===== config.mk =====
export PLATFORM = ihp-sg13g2
export DESIGN_NAME = stg_if
export DESIGN_NICKNAME = d
export VERILOG_FILES = /design/src/rtl/stg_if.sv
export SDC_FILE = /design/constraint.sdc
export NUM_CORES = 1
export LEC_CHECK = 0
export BUFFER_PORTS_ARGS = -buffer_cell sg13g2_buf_4
export CORE_UTILIZATION = 50
export CTS_CLUSTER_DIAMETER = 40
export DETAILED_ROUTE_END_ITERATION = 16
export PLACE_DENSITY_LB_ADDON = 0.08
export SYNTH_ARGS = -nofsm -noshare
export SYNTH_HDL_FRONTEND = slang
export SYNTH_SLANG_ARGS = --single-unit

===== constraint.sdc =====
create_clock -name iw_clk -period 1.3 [get_ports iw_clk]
set_input_delay 0.195 -clock iw_clk [delete_from_list [all_inputs] [get_ports iw_clk]]
set_output_delay 0.195 -clock iw_clk [all_outputs]
set_load 0.01 [all_outputs]

===== src/rtl/stg_if.sv =====
// ============================================================================
// Module   : stg_if
// Brief    : Instruction-fetch stage: request FSM, one-entry hold buffer and
//            registered instruction latch with branch/flush/stall handling.
// Revision : 1.0 - initial release
// ============================================================================
`default_nettype none

module stg_if #(
    parameter int                   SIZE_ADDR = 32,
    parameter int                   SIZE_DATA = 32,
    parameter logic [SIZE_ADDR-1:0] RESET_PC  = '0
) (
    input  logic                 iw_clk,
    input  logic                 iw_rst_n,
    output logic                 ow_imem_req,
    output logic [SIZE_ADDR-1:0] ow_imem_addr,
    input  logic                 iw_imem_ack,
    input  logic [SIZE_DATA-1:0] iw_imem_data,
    input  logic                 iw_branch_taken,
    input  logic [SIZE_ADDR-1:0] iw_branch_pc,
    input  logic                 iw_flush,
    input  logic                 iw_stall,
    output logic [SIZE_ADDR-1:0] ow_pc,
    output logic [SIZE_DATA-1:0] ow_instr
);

    typedef enum logic [1:0] {
        ST_REQ   = 2'd0,
        ST_HOLD  = 2'd1,
        ST_DRAIN = 2'd2
    } state_t;

    localparam logic [SIZE_ADDR-1:0] C_ADDR_ONE = SIZE_ADDR'(1);

    state_t                 state_q, state_d;
    logic [SIZE_ADDR-1:0]   r_fetch_pc, fetch_pc_d;
    logic [SIZE_DATA-1:0]   buf_q, buf_d;
    logic [SIZE_ADDR-1:0]   drain_q, drain_d;
    logic [SIZE_ADDR-1:0]   pc_q, pc_d;
    logic [SIZE_DATA-1:0]   instr_q, instr_d;
    logic                   w_deliver;
    logic [SIZE_DATA-1:0]   w_dlv_data;

    always_ff @(posedge iw_clk or negedge iw_rst_n) begin
        if (!iw_rst_n) begin
            state_q    <= ST_REQ;
            r_fetch_pc <= RESET_PC;
            buf_q      <= '0;
            drain_q    <= '0;
            pc_q       <= '0;
            instr_q    <= '0;
        end else begin
            state_q    <= state_d;
            r_fetch_pc <= fetch_pc_d;
            buf_q      <= buf_d;
            drain_q    <= drain_d;
            pc_q       <= pc_d;
            instr_q    <= instr_d;
        end
    end

    always_comb begin
        state_d      = state_q;
        fetch_pc_d   = r_fetch_pc;
        buf_d        = buf_q;
        drain_d      = drain_q;
        w_deliver    = 1'b0;
        w_dlv_data   = iw_imem_data;
        ow_imem_req  = 1'b1;
        ow_imem_addr = r_fetch_pc;

        case (state_q)
            ST_REQ: begin
                if (iw_imem_ack) begin
                    if (iw_branch_taken) begin
                        fetch_pc_d = iw_branch_pc;
                    end else if (iw_flush) begin
                        fetch_pc_d = r_fetch_pc;
                    end else if (iw_stall) begin
                        buf_d   = iw_imem_data;
                        state_d = ST_HOLD;
                    end else begin
                        w_deliver  = 1'b1;
                        fetch_pc_d = r_fetch_pc + C_ADDR_ONE;
                    end
                end else if (iw_branch_taken) begin
                    // The in-flight request must still complete; remember it.
                    drain_d    = r_fetch_pc;
                    fetch_pc_d = iw_branch_pc;
                    state_d    = ST_DRAIN;
                end
            end
            ST_HOLD: begin
                ow_imem_req = 1'b0;
                w_dlv_data  = buf_q;
                if (iw_branch_taken) begin
                    fetch_pc_d = iw_branch_pc;
                    state_d    = ST_REQ;
                end else if (iw_flush) begin
                    state_d = ST_REQ;
                end else if (!iw_stall) begin
                    w_deliver  = 1'b1;
                    fetch_pc_d = r_fetch_pc + C_ADDR_ONE;
                    state_d    = ST_REQ;
                end
            end
            ST_DRAIN: begin
                ow_imem_addr = drain_q;
                if (iw_branch_taken) begin
                    fetch_pc_d = iw_branch_pc;
                end else if (iw_imem_ack) begin
                    state_d = ST_REQ;
                end
            end
            default: begin
                state_d = ST_REQ;
            end
        endcase

        if (iw_flush) begin
            pc_d    = '0;
            instr_d = '0;
        end else if (iw_stall) begin
            pc_d    = pc_q;
            instr_d = instr_q;
        end else if (w_deliver) begin
            pc_d    = r_fetch_pc;
            instr_d = w_dlv_data;
        end else begin
            pc_d    = '0;
            instr_d = '0;
        end
    end

    assign ow_pc    = pc_q;
    assign ow_instr = instr_q;

endmodule

`default_nettype wire


## Yosys cells after proc, flatten, opt, wreduce, memory -nomap -nowiden

Cells that the tools add are included.

| word-level totals | value |
|---|---|
| input port bits | 70 |
| register bits after elaboration | 162 |
| word-level logic and storage cells | 56 |
| output and inout bits | 97 |

| cells by class | value |
|---|---|
| equality and inequality tests | 10 |
| bitwise operators | 3 |
| multiplexer cells | 31 |
| reduce and logical (&&, ||, !) cells | 5 |
| $add $sub $neg | 1 |

Operators by type and width:

| kind | count |
|---|---|
| $mux 32 | 13 |
| $pmux 32 s3 | 1 |
| $add 32x1->32 const B | 1 |
| $mux 2 | 10 |
| $ne 3x3->1 const B | 4 |
| $reduce_and 7->1 | 1 |
| $ne 2x2->1 const B | 3 |
| $pmux 2 s3 | 1 |
| $mux 1 | 5 |
| $reduce_and 5->1 | 1 |
| $ne 4x4->1 const B | 1 |
| $not 1->1 | 3 |
| $reduce_and 3->1 | 1 |
| $reduce_bool 3->1 | 1 |
| $eq 2x1->1 const B | 1 |
| $eq 2x2->1 const B | 1 |
| $logic_not 2->1 | 1 |
| $pmux 1 s2 | 1 |

## Longest topological paths before layout

Gate-level depths: netlist of the first run.

| logic depth | value |
|---|---|
| word-level depth | 8 |
| mapped depth | 9 |
| mapped depth without buffers | 5 |

## Worst setup path after synthesis of the first run

No wires, ideal clock.

| path | value |
|---|---|
| path type | reg2reg |
| from | register r_fetch_pc[6] |
| to | register r_fetch_pc[30] |
| slack | -0.023 ns |
| required time | 1.181 ns |
| cell stages (with the launch flop) | 9 |
| period minus slack after synthesis | 1.323 ns |
| data arrival time | 1.204 ns |
| path buffers | 3 |
| setup time | 0.119 ns |
| cell sequence | dfrbpq_1 > buf_16 > and2_2 > buf_8 > nand4_1 > buf_4 > nor4_2 > nand3_1 > mux2_1 |

| between the ends | value |
|---|---|
| word-level cells in the longest chain between the ends | 6 |

Ends and longest elaborated chain:

| item | line | RTL |
|---|---|---|
| from (decl) | 37 | `logic [SIZE_ADDR-1:0] r_fetch_pc, fetch_pc_d;` |
| from (signal assigned) | 55 | `r_fetch_pc <= fetch_pc_d;` |
| $add 32x1->32 * | 85, 104 |  |
| $mux 32 * | 80, 102 |  |
| $mux 32 * | 78 | `end else if (iw_flush) begin` |
| $mux 32 * | 76 | `if (iw_branch_taken) begin` |
| $mux 32 | 75 | `if (iw_imem_ack) begin` |
| $pmux 32 s3 * | 73 | `case (state_q)` |

Mark *: on every way between the ends. The rest lies on a longest branch, timed or not.
A chain may end at the register's enable or synchronous reset.

## Final worst setup path of the first run

| path | value |
|---|---|
| from | register state_q[1] |
| to | output port ow_imem_addr[0] |

| between the ends | value |
|---|---|
| word-level cells in the longest chain between the ends | 2 |

Ends and longest elaborated chain:

| item | line | RTL |
|---|---|---|
| from (decl) | 36 | `state_t state_q, state_d;` |
| from (signal assigned) | 54 | `state_q <= state_d;` |
| $eq 2x2->1 | 73 |  |
| $mux 32 | 73 |  |
| to (decl) | 17 | `output logic [SIZE_ADDR-1:0] ow_imem_addr,` |

No other way between the ends.

==> results of run 1 <==
path summary, 6_finish.rpt:
check | from | end | slack, ns | cells after the start
worst max-delay path | state_q[1] | ow_imem_addr[0] | -0.06 | 7
min in group asynchronous | iw_rst_n | r_fetch_pc[16] | 0.15 | 2
worst min-delay path | iw_branch_pc[9] | r_fetch_pc[9] | 0.02 | 3
worst min register to register | drain_q[16] | drain_q[16] | 0.29 | 2
max in group asynchronous | iw_rst_n | drain_q[29] | 0.71 | 3
worst max register to register | state_q[0] | ow_instr[23] | 0.03 | 9
cell usage after synthesis:
cell / number
buf_1: 53
a21o_1: 3
buf_8: 5
nand2_1: 49
or3_1: 1
nor2_1: 20
mux2_1: 116
a21oi_1: 8
and2_2: 1
or4_1: 6
nand3_1: 25
nor3_1: 19
and3_1: 1
inv_1: 78
a221oi_1: 5
nand4_1: 21
o21ai_1: 41
nand3b_1: 5
a22oi_1: 84
or2_1: 10
buf_4: 3
and2_1: 7
buf_16: 2
nor2b_1: 8
nor4_1: 11
nor4_2: 4
nand2b_1: 11
and4_1: 2
buf_2: 17
dfrbpq_1: 162
critical path, stage by stage, from the launching register on:
cell      delay, ns
dfrbpq_2       0.19
inv_4          0.03
nor2_2         0.10
buf_8          0.12
buf_8          0.08
nand2_2        0.04
o21ai_1        0.07
buf_4          0.15
routing by layer:
metal   up-vias  track usage (%)  wire length, µm
Metal4        0           0.2833             1164
Metal2     3208            26.10            17320
Metal1     3519                -                -
Metal3      199            16.51            14880
Metal5        -                0                0
flip-flops by register name, indices dropped and copies added, names as in the netlist:
signal and flops:
buf_q 32, drain_q 32, ow_instr 32, ow_pc 32, r_fetch_pc 32, state_q 2
power groups by stage:
stage | clock (mW) | combinational, mW | sequential (mW)
after floorplan | 0 | 0.959 | 7.86
after global placement | 0 | 1.68 | 7.93
after detailed placement | 0 | 1.73 | 7.95
after CTS | 5.36 | 1.81 | 7.91
after global routing | 5.59 | 2.00 | 7.96
final | 5.33 | 1.86 | 7.91
metrics by stage:
stage	util [%]	hold slack [ns]	TNS (ns)	setup WS (ns)	total power, mW
2_1_floorplan	-	0.2626	0	0.0007369	8.822
3_3_place_gp	62.32	0.2715	-0.3009	-0.04325	9.604
3_5_place_dp	62.32	0.2793	-0.2922	-0.05123	9.677
4_1_cts	68.64	0.0006697	-1.230	-0.06216	15.08
5_1_grt	69.89	0.00003497	-3.050	-0.1340	15.56
6_report	69.89	0.01600	-0.8908	-0.05619	15.09
final cells by class:
type | count | area (µm²) | area share [%]
clock buffers | 51 | 1519 | 7.667
inverters | 78 | 430.0 | 2.171
flip-flops and latches | 162 | 7943 | 40.10
multi-input cells | 458 | 5543 | 27.98
repair buffers | 352 | 4362 | 22.02
clock inverters | 2 | 10.89 | 0.05496
cell families after synthesis:
kind of cell           Yosys count
muxes                          116
DFF                            162
AOI/OAI and AO/OA              141
and+or+nand+nor                201
buffers and inverters          158
repair_timing:
item,CTS,global route
endpoints found under the hold margin,1,9
setup buffers,6,7
endpoints found under the setup margin,36,71
hold buffers,1,9
pin swaps,3,15
cloned,0,0
gates resized for setup,32,21
==> metrics.csv, run 1 <==
stage,metric,value,unit
layout,layout.cells.most_common,buf_4,
route,drt_pass1_iterations,5,
pwr,power.share.switching,18.03,%
cts,clock_sink_total,162,
floorplanning,die_h,205.9,µm
cts,clock_latency,0.37,ns
floorplanning,floorplan.initialDensity,51.53,%
pwr,intPower,12.37,mW
timing,timing_max_transition_violations_final,0,
layout,fin_cells,1103,
floorplanning,die-area,42400,µm²
worst_setup_path,arrival,1.16,ns
layout,num_antenna_cells,0,
logic_synthesis,mappedNetlistArea,14600,µm²
placement,postPlaceCellArea,17660,µm²
route,route.antenna.remaining_nets,0,
logic_synthesis,synth_comb_area_leader,multiplexers,
logic_synthesis,yosysWarningCount,1,
placement,port_buffers,166,
timing,timing_hold_violations_final,0,
pwr,p_comb_share,12.3,%
logic_synthesis,share_of_the_synthesized_netlist_area_taken_by_xor_and_xnor_gates,0,%
logic_synthesis,yosys-mux-area-fraction,14.41,%
floorplanning,io-pin-count,167,
timing,final.min_clock_period,1.356,ns
cts,cts_max_level,5,
logic_synthesis,synth_top_cell_area_share,54.35,%
grt,first_global_vias,7343,
cts,cts_tree,done,
pwr,vdd_ir_drop_max,9398,µV
timing,finalSetupViolations,30,
worst_setup_path,highest_fanout_seen_on_the_critical_path,5,
hold_path,worst_hold_path_type,primary input to register,
layout,drive_gt1_share,26.93,%
grt,grt_util_all_layers,10.47,%
worst_setup_path,required_time_of_the_critical_path,1.11,ns
floorplanning,well_tap_count,0,
grt,grt_first_pass_wirelength,51150,µm
route,avgRoutedWirePerCell,30.25,µm
logic_synthesis,post_synth.cell_area_avg,18.77,µm²
logic_synthesis,synth_largest_area_cell,dfrbpq_1,
placement,gp_congestion,0.5536,
logic_synthesis,compound_gate_portion_of_the_synthesized_area,10.04,%
flow_run,max_cap_viol_count,0,
worst_setup_path,worst_setup_path_start_kind,register,
route,vias_per_cell,6.279,
timing,slew_headroom,90.00,%
cts,cts.clk_slew.worst_paths,0.03,ns
layout,mostFrequentLayoutCells,"buf_4 (171), dfrbpq_1 (158), buf_1 (123)",
route,via_count,6926,
logic_synthesis,synth.net_count,848,
logic_synthesis,share_of_synthesized_area_occupied_by_flip_flops_and_latches,54.35,%
floorplanning,row_count,44,
timing,timing_worst_slew_pin_value,0.2508,ns
logic_synthesis,synth-simple-area-share,12.86,%
pwr,power.switching,2.721,mW
cts,clock_tree.buffer_depth,3,
floorplanning,core_area,28340,µm²
placement,place.detailed.hpwl,25730,µm
outcome,outcome,"complete, but fails checks",
timing,max_freq,0.7374,GHz
grt,antenna_found_initial,0,
timing,fanout_violations,1,
layout,area_delta_synth_final,35.63,%
cts,cts-buffers-inserted,49,
pwr,p_leak,710.9,nW
worst_setup_path,critical_path.endpoint_type,output pin,
logic_synthesis,netlist_top_cells_area,"dfrbpq_1 (54%), mux2_1 (14%), a22oi_1 (6.2%), inv_1 (2.9%), buf_1 (2.6%)",
layout,fill_cells,1288,
logic_synthesis,yosysUniqueCellTypes,30,
timing,rsz0062_at_grt,yes,
route,postRouteWirelength,33370,µm
timing,fin_worst_skew,0.006710,ns
pwr,power.clock.fraction,35.3,%
timing,postLayoutSetupSlackWorst,-0.05619,ns
logic_synthesis,synth_cells,778,
route,drc_errors,0,
layout,fin_area,19810,µm²
logic_synthesis,synth-seq-cells,162,
grt,grt_start_max_net_pins,17,
worst_setup_path,criticalPathCategory,register to output pin,
layout,nets,1171,
pwr,power.density_cell_area,761.9,nW/µm²
placement,place.detailed.instances,1027,
cts,cts.root.buffer_cell,buf_8,
outcome,failing_checks,"max-fanout violations, negative setup slack",
grt,global_route.overflow_total,0,
timing,layout_worst_path_cycle_share,104.3,%
pwr,seq_power_share,52.4,%
route,drt_iter0_markers,372,
floorplanning,fp.dieW,205.9,µm
Power figures use the tool's default switching activity.
==> run 2: changes to the inputs <==
--- a/config.mk
+++ b/config.mk
@@ -5,8 +5,9 @@
 export SDC_FILE = /design/constraint.sdc
 export NUM_CORES = 1
 export LEC_CHECK = 0
+export ABC_AREA = 1
 export BUFFER_PORTS_ARGS = -buffer_cell sg13g2_buf_4
-export CORE_UTILIZATION = 50
+export CORE_UTILIZATION = 51
 export CTS_CLUSTER_DIAMETER = 40
 export DETAILED_ROUTE_END_ITERATION = 16
 export PLACE_DENSITY_LB_ADDON = 0.08
==> run 2 against run 1 <==
- the run still ends with max-fanout violations, negative setup slack unresolved
- non-clock buffer count up 65
- maximum frequency down 5.5%
- sequential power up 14%
- power up 28%
- cell area up 6.4%
- synthesized cell count up 31%
- register-to-register slack worse by 0.11 ns
- area after synthesis up 0.97%
- flip-flop and latch count unchanged
- count of clock-buffer cells in the layout down 2
- critical path type unchanged
- critical endpoint is now ow_imem_addr[6]
- largest cell class unchanged
==> metrics.csv, run 2 <==
stage,metric,value,unit
route,postRouteWirelength,34120,µm
logic_synthesis,synth.cells.most_frequent,"o21ai_1 (236), nand2_1 (188), dfrbpq_1 (162)",
pwr,intPower,14.83,mW
grt,first_global_vias,7960,
logic_synthesis,synth.net_count,1091,
floorplanning,io-pin-count,167,
grt,grt_util_all_layers,10.72,%
logic_synthesis,post_synth.cell_area_avg,14.44,µm²
timing,layout_worst_path_cycle_share,110.4,%
hold_path,timing.hold.worst.start,iw_imem_data[28],
floorplanning,well_tap_count,0,
layout,nets,1498,
pwr,seq_power_share,46.6,%
cts,cts-buffers-inserted,49,
logic_synthesis,synth_largest_area_cell,dfrbpq_1,
pwr,power.density_cell_area,916.7,nW/µm²
floorplanning,floorplan.initialDensity,52.32,%
worst_setup_path,cpPeakStageDelay,0.19,ns
timing,postLayoutSetupSlackWorst,-0.1351,ns
route,drt_iter0_markers,368,
pwr,power.switching,4.490,mW
timing,max_freq,0.6968,GHz
logic_synthesis,netlist_top_cells_area,"dfrbpq_1 (54%), o21ai_1 (15%), nand2_1 (9.3%), inv_1 (5.6%), nor2_1 (3.2%)",
worst_setup_path,critical_path.endpoint_type,output pin,
logic_synthesis,yosysWarningCount,1,
layout,drive_gt1_share,25.07,%
timing,post_route_setup_tns,-3.112,ns
layout,fin_area,21080,µm²
logic_synthesis,share_of_synthesized_area_occupied_by_flip_flops_and_latches,53.82,%
worst_setup_path,worst_setup_path_start_kind,register,
worst_setup_path,setup.worst_path.start,state_q[1],
timing,finalSetupViolations,37,
grt,grt_first_pass_wirelength,52240,µm
worst_setup_path,highest_fanout_seen_on_the_critical_path,8,
grt,antenna_found_initial,0,
pwr,power.share.switching,23.24,%
route,route.layer.metal2.wl,17810,µm
logic_synthesis,synth-main-ff-cell,dfrbpq_1,
timing,timing_worst_slew_pin_value,0.2475,ns
cts,cts_max_level,5,
cts,clock_sink_total,162,
floorplanning,die-area,42040,µm²
placement,port_buffers,166,
worst_setup_path,critPathTopFamily,buffers and inverters,
flow_run,max_cap_viol_count,0,
grt,grt_start_max_net_pins,17,
placement,gp_congestion,0.5321,
cts,clock_latency,0.37,ns
logic_synthesis,synth_top_cell_area_share,53.82,%
route,route.antenna.remaining_nets,0,
timing,fanout_violations,1,
grt,global_route.overflow_total,0,
logic_synthesis,mappedNetlistArea,14750,µm²
floorplanning,row_count,44,
timing,rsz0062_at_grt,yes,
outcome,outcome,"complete, but fails checks",
worst_setup_path,worstReg2RegStart,r_fetch_pc[1],
route,drc_errors,0,
floorplanning,core_area,28180,µm²
floorplanning,fp.dieW,205.0,µm
logic_synthesis,yosysUniqueCellTypes,25,
worst_setup_path,timing.critical_path.cells,inv_2 > nor2_2 > buf_2 > buf_8 > buf_16 > buf_1 > nand2_1 > o21ai_1 > buf_4,
layout,mostFrequentLayoutCells,"o21ai_1 (236), buf_4 (179), buf_1 (172)",
cts,cts.root.buffer_cell,buf_8,
cts,clock_tree.buffer_depth,3,
logic_synthesis,synth.most_common_cell,o21ai_1,
hold_path,worst_hold_path_type,primary input to register,
layout,layout.cells.most_common,o21ai_1,
cts,cts_tree,done,
logic_synthesis,synth_cells,1021,
pwr,p_comb_share,26.0,%
route,detailroute.wirelength.metal3,15080,µm
placement,postPlaceCellArea,18440,µm²
pwr,vdd_ir_drop_max,34110,µV
worst_setup_path,criticalPathCategory,register to output pin,
worst_setup_path,required_time_of_the_critical_path,1.11,ns
layout,area_delta_synth_final,42.93,%
timing,fin_worst_skew,0.006357,ns
route,avgRoutedWirePerCell,23.89,µm
pwr,p_leak,622.8,nW
layout,fill_cells,1283,
route,detailroute.wirelength.metal4,1200,µm
route,drt_pass1_iterations,5,
floorplanning,die_h,205.0,µm
logic_synthesis,synth-seq-cells,162,
placement,place.detailed.hpwl,26230,µm
layout,num_antenna_cells,0,
pwr,power.clock.fraction,27.3,%
timing,final.min_clock_period,1.435,ns
route,vias_per_cell,5.632,
timing,timing_max_transition_violations_final,0,
worst_setup_path,critical_path.slowest_cell,dfrbpq_2,
placement,place_worst_setup_slack,-0.1477,ns
outcome,failing_checks,"max-fanout violations, negative setup slack",
timing,holdWs,0.02397,ns
worst_setup_path,critical_path_buf_inv_count,6,
cts,cts.clk_slew.worst_paths,0.03,ns
route,via_count,8043,
timing,slew_headroom,90.13,%
timing,timing_hold_violations_final,0,
worst_setup_path,arrival,1.24,ns
## run 2: cell count changes after synthesis, moves of 29 or more
cell	before	now
nor2_1	20	65
nor2b_1	8	37
a22oi_1	84	17
mux2_1	116	0
inv_1	78	153
o21ai_1	41	236
nand2_1	49	188
## run 2: cell type report
| type | count | area, µm² | area share (%) |
|---|---|---|---|
| Clock buffer | 49 | 1504 | 7.137 |
| Multi-Input combinational cell | 643 | 5703 | 27.06 |
| Sequential cell | 162 | 7942 | 37.68 |
| Clock inverter | 2 | 10.89 | 0.05165 |
| Inverter | 155 | 876.4 | 4.158 |
| Timing Repair Buffer | 417 | 5040 | 23.92 |
## run 2: worst paths after layout
kind                       slack [ns]         endpoint  cells after the start
max                             -0.14  ow_imem_addr[6]                      9
min                              0.02        buf_q[28]                      3
max reg2reg                     -0.08   r_fetch_pc[26]                     11
min reg2reg                      0.28         buf_q[4]                      2
max in group asynchronous        0.74   r_fetch_pc[14]                      3
min in group asynchronous        0.18      ow_instr[3]                      2
## run 2: timing repair
item | 4_1_cts | 5_1_grt
resized for setup | 68 | 57
endpoints found under the hold margin | 6 | 2
endpoints found under the setup margin | 56 | 123
hold buffers | 6 | 2
setup buffers | 26 | 21
pin swaps | 14 | 38
cloned | 0 | 0
## run 2: power groups by stage
stage	clock network (mW)	registers (mW)	logic [mW]
after global routing	5.55	9.10	5.47
final	5.28	9.01	5.03
after floorplan	0	8.97	2.09
after global placement	0	8.99	3.99
after CTS	5.34	8.99	4.82
after detailed placement	0	9.03	4.05
## run 2: metrics by stage
stage | cells | util [%] | power, mW
floorplan | 1021 | - | 11.06
global placement | 1332 | 65.42 | 12.99
detailed placement | 1332 | 65.42 | 13.08
CTS | 1414 | 73.58 | 19.15
global route | 1428 | 74.79 | 20.13
finish | 1428 | 74.79 | 19.32
## run 2: logic make-up after synthesis
group | synth area share (%)
AO/OA/AOI/OAI | 18.70
XOR/XNOR | 0.1969
buffers and inverters | 8.847
AND/OR/NAND/NOR | 18.43
flip-flops | 53.82
## run 2: worst min-delay path, cell delays in order
cell and delay (ns):
buf_4 0.06, inv_1 0.04, o21ai_1 0.06
## run 2: routing by layer
metal / part of all wire [%] / track usage (%)
Metal5: 0.064 / 0
Metal4: 3.5 / 0.1484
Metal3: 44 / 16.73
Metal2: 52 / 27.13
==> run 3: changes to the inputs <==
==> constraint.sdc (replaced) <==
create_clock -name iw_clk -period 1.3 [get_ports iw_clk]
set_input_delay 0.195 -clock iw_clk [delete_from_list [all_inputs] [get_ports iw_clk]]
set_output_delay 0.195 -clock iw_clk [all_outputs]
set_load 0.005 [all_outputs]
==> run 3 against run 2 <==
- the flow still finishes with violations (max-fanout violations, negative setup slack)
- hold slack about the same
- critical path type unchanged
- cell area decreased by 1.3%
- sequential share of layout area increased by 0.50 points
- worst setup slack got worse by 0.033 ns
- routed wire length increased by 2.4%
- core utilization decreased by 0.98 points
- maximum frequency decreased by 2.2%
- non-clock buffer count decreased by 12
- sequential power about the same
- critical path depth unchanged
- power decreased by 1.6%
- register-to-register slack got worse by 0.02 ns
==> metrics.csv, run 3 (synthesis gave the netlist of run 2 again) <==
stage,metric,value,unit
outcome,outcome,"complete, but fails checks",
outcome,failing_checks,"max-fanout violations, negative setup slack",
route,via_count,8122,
timing,timing_max_transition_violations_final,0,
route,drc_errors,0,
layout,seqCellArea,7942,µm²
cts,clock_sink_total,162,
grt,grt_util_all_layers,10.93,%
floorplanning,die_h,205.0,µm
worst_setup_path,criticalPathCategory,register to output pin,
hold_path,worst_hold_path_type,primary input to register,
worst_setup_path,arrival,1.27,ns
cts,clock_tree.buffer_depth,3,
timing,fanout_violations,1,
placement,postPlaceCellArea,18400,µm²
route,avgRoutedWirePerCell,24.68,µm
layout,mostFrequentLayoutCells,"o21ai_1 (236), buf_4 (176), nand2_1 (174)",
layout,area_of_the_multi_input_gates,5692,µm²
timing,layout_worst_path_cycle_share,112.9,%
timing,max_freq,0.6813,GHz
layout,drive_gt1_share,24.93,%
cts,clock_latency,0.37,ns
grt,grt_first_pass_wirelength,53530,µm
cts,cts.root.buffer_cell,buf_8,
timing,slew_headroom,90.55,%
floorplanning,well_tap_count,0,
worst_setup_path,worst_setup_path_start_kind,register,
placement,port_buffers,166,
layout,nets,1486,
route,vias_per_cell,5.736,
flow_run,max_cap_viol_count,0,
grt,global_route.overflow_total,0,
route,drt_pass1_iterations,5,
placement,place.detailed.hpwl,26800,µm
floorplanning,core_area,28180,µm²
timing,timing_worst_slew_pin_value,0.2370,ns
floorplanning,row_count,44,
grt,antenna_found_initial,0,
layout,area_delta_synth_final,41.05,%
cts,cts.clk_slew.worst_paths,0.03,ns
pwr,p_leak,641.2,nW
layout,fill_cells,1255,
timing,timing_hold_violations_final,0,
timing,final.min_clock_period,1.468,ns
placement,place_worst_setup_slack,-0.1519,ns
floorplanning,io-pin-count,167,
timing,fin_worst_skew,0.005881,ns
cts,cts_tree,done,
floorplanning,floorplan.initialDensity,52.32,%
worst_setup_path,required_time_of_the_critical_path,1.11,ns
grt,grt_start_max_net_pins,17,
layout,num_antenna_cells,0,
floorplanning,die-area,42040,µm²
cts,cts-buffers-inserted,49,
timing,post_route_setup_tns,-3.892,ns
timing,postLayoutSetupSlackWorst,-0.1677,ns
placement,place.detailed.instances,1335,
layout,fin_cells,1416,
timing,finalSetupViolations,38,
route,drt_iter0_markers,374,
timing,rsz0062_at_grt,yes,
grt,first_global_vias,8143,
worst_setup_path,critical_path.endpoint_type,output pin,
placement,gp_congestion,0.5375,
route,postRouteWirelength,34940,µm
layout,final_core_util,73.80,%
floorplanning,fp.dieW,205.0,µm
cts,cts_max_level,5,
pwr,power.density_cell_area,913.8,nW/µm²
worst_setup_path,highest_fanout_seen_on_the_critical_path,8,
route,route.antenna.remaining_nets,0,
layout,layout.cells.most_common,o21ai_1,
layout,fin_area,20800,µm²
pwr,vdd_ir_drop_max,15600,µV
run 3: changes by cell type in the layout (fill, tap and decap cells not counted), sizes merged:
cell and delta:
buf -9, dlygate4sd3 -3
run 3: worst max-delay path: stages (launching register included):
cell and delay [ns]:
dfrbpq_2 0.20, inv_4 0.03, nor2_2 0.04, buf_2 0.09
buf_8 0.08, buf_16 0.08, buf_16 0.07, buf_8 0.07
o21ai_1 0.12, buf_4 0.13
run 3: cell type report:
cell class                 instances  share of cell area [%]
sequential                       162                   38.18
multi-input combinational        643                   27.37
timing repair buffer             405                   22.94
clock buffer                      49                   7.232
inverter                         155                   4.222
clock inverter                     2                 0.05234
run 3: path summary, 6_finish.rpt:
check	depth (start not counted)	endpoint	slack, ns	startpoint
setup / recovery	9	ow_imem_addr[25]	-0.17	state_q[1]
hold / removal	3	buf_q[2]	0.02	iw_imem_data[2]
setup reg to reg	11	r_fetch_pc[29]	-0.10	r_fetch_pc[2]
hold reg to reg	2	buf_q[1]	0.29	buf_q[1]
max in group asynchronous	4	ow_pc[21]	0.70	iw_rst_n
min in group asynchronous	1	drain_q[29]	0.07	iw_rst_n
run 3: per-layer routing:
layer,routed length [µm],vias up,GRT usage [%],part of all wire (%)
Metal1,-,4222,-,-
Metal2,18260,3620,27.31,52
Metal3,14980,278,16.95,43
Metal4,1688,2,0.6466,4.8
Metal5,5,-,0,0.014
run 3: where the power goes:
part / switching (mW) / internal (mW)
Clock: 1.65 / 3.65
Sequential: 0.452 / 8.57
Combinational: 2.29 / 2.40
Total: 4.39 / 14.6
run 3: repair_timing:
action	4_1_cts	5_1_grt
gates resized for setup	53	64
setup buffers	15	17
hold endpoints to repair	5	0
gates cloned	0	0
pin swaps	8	30
setup endpoints to repair	85	120
hold buffers	5	0
run 3: stage by stage:
stage,power [mW],hold slack (ns)
floorplan,10.95,0.2658
global placement,12.87,0.2751
detailed placement,12.99,0.2795
CTS,18.74,0.003976
global route,19.78,0.001238
finish,19.01,0.02379
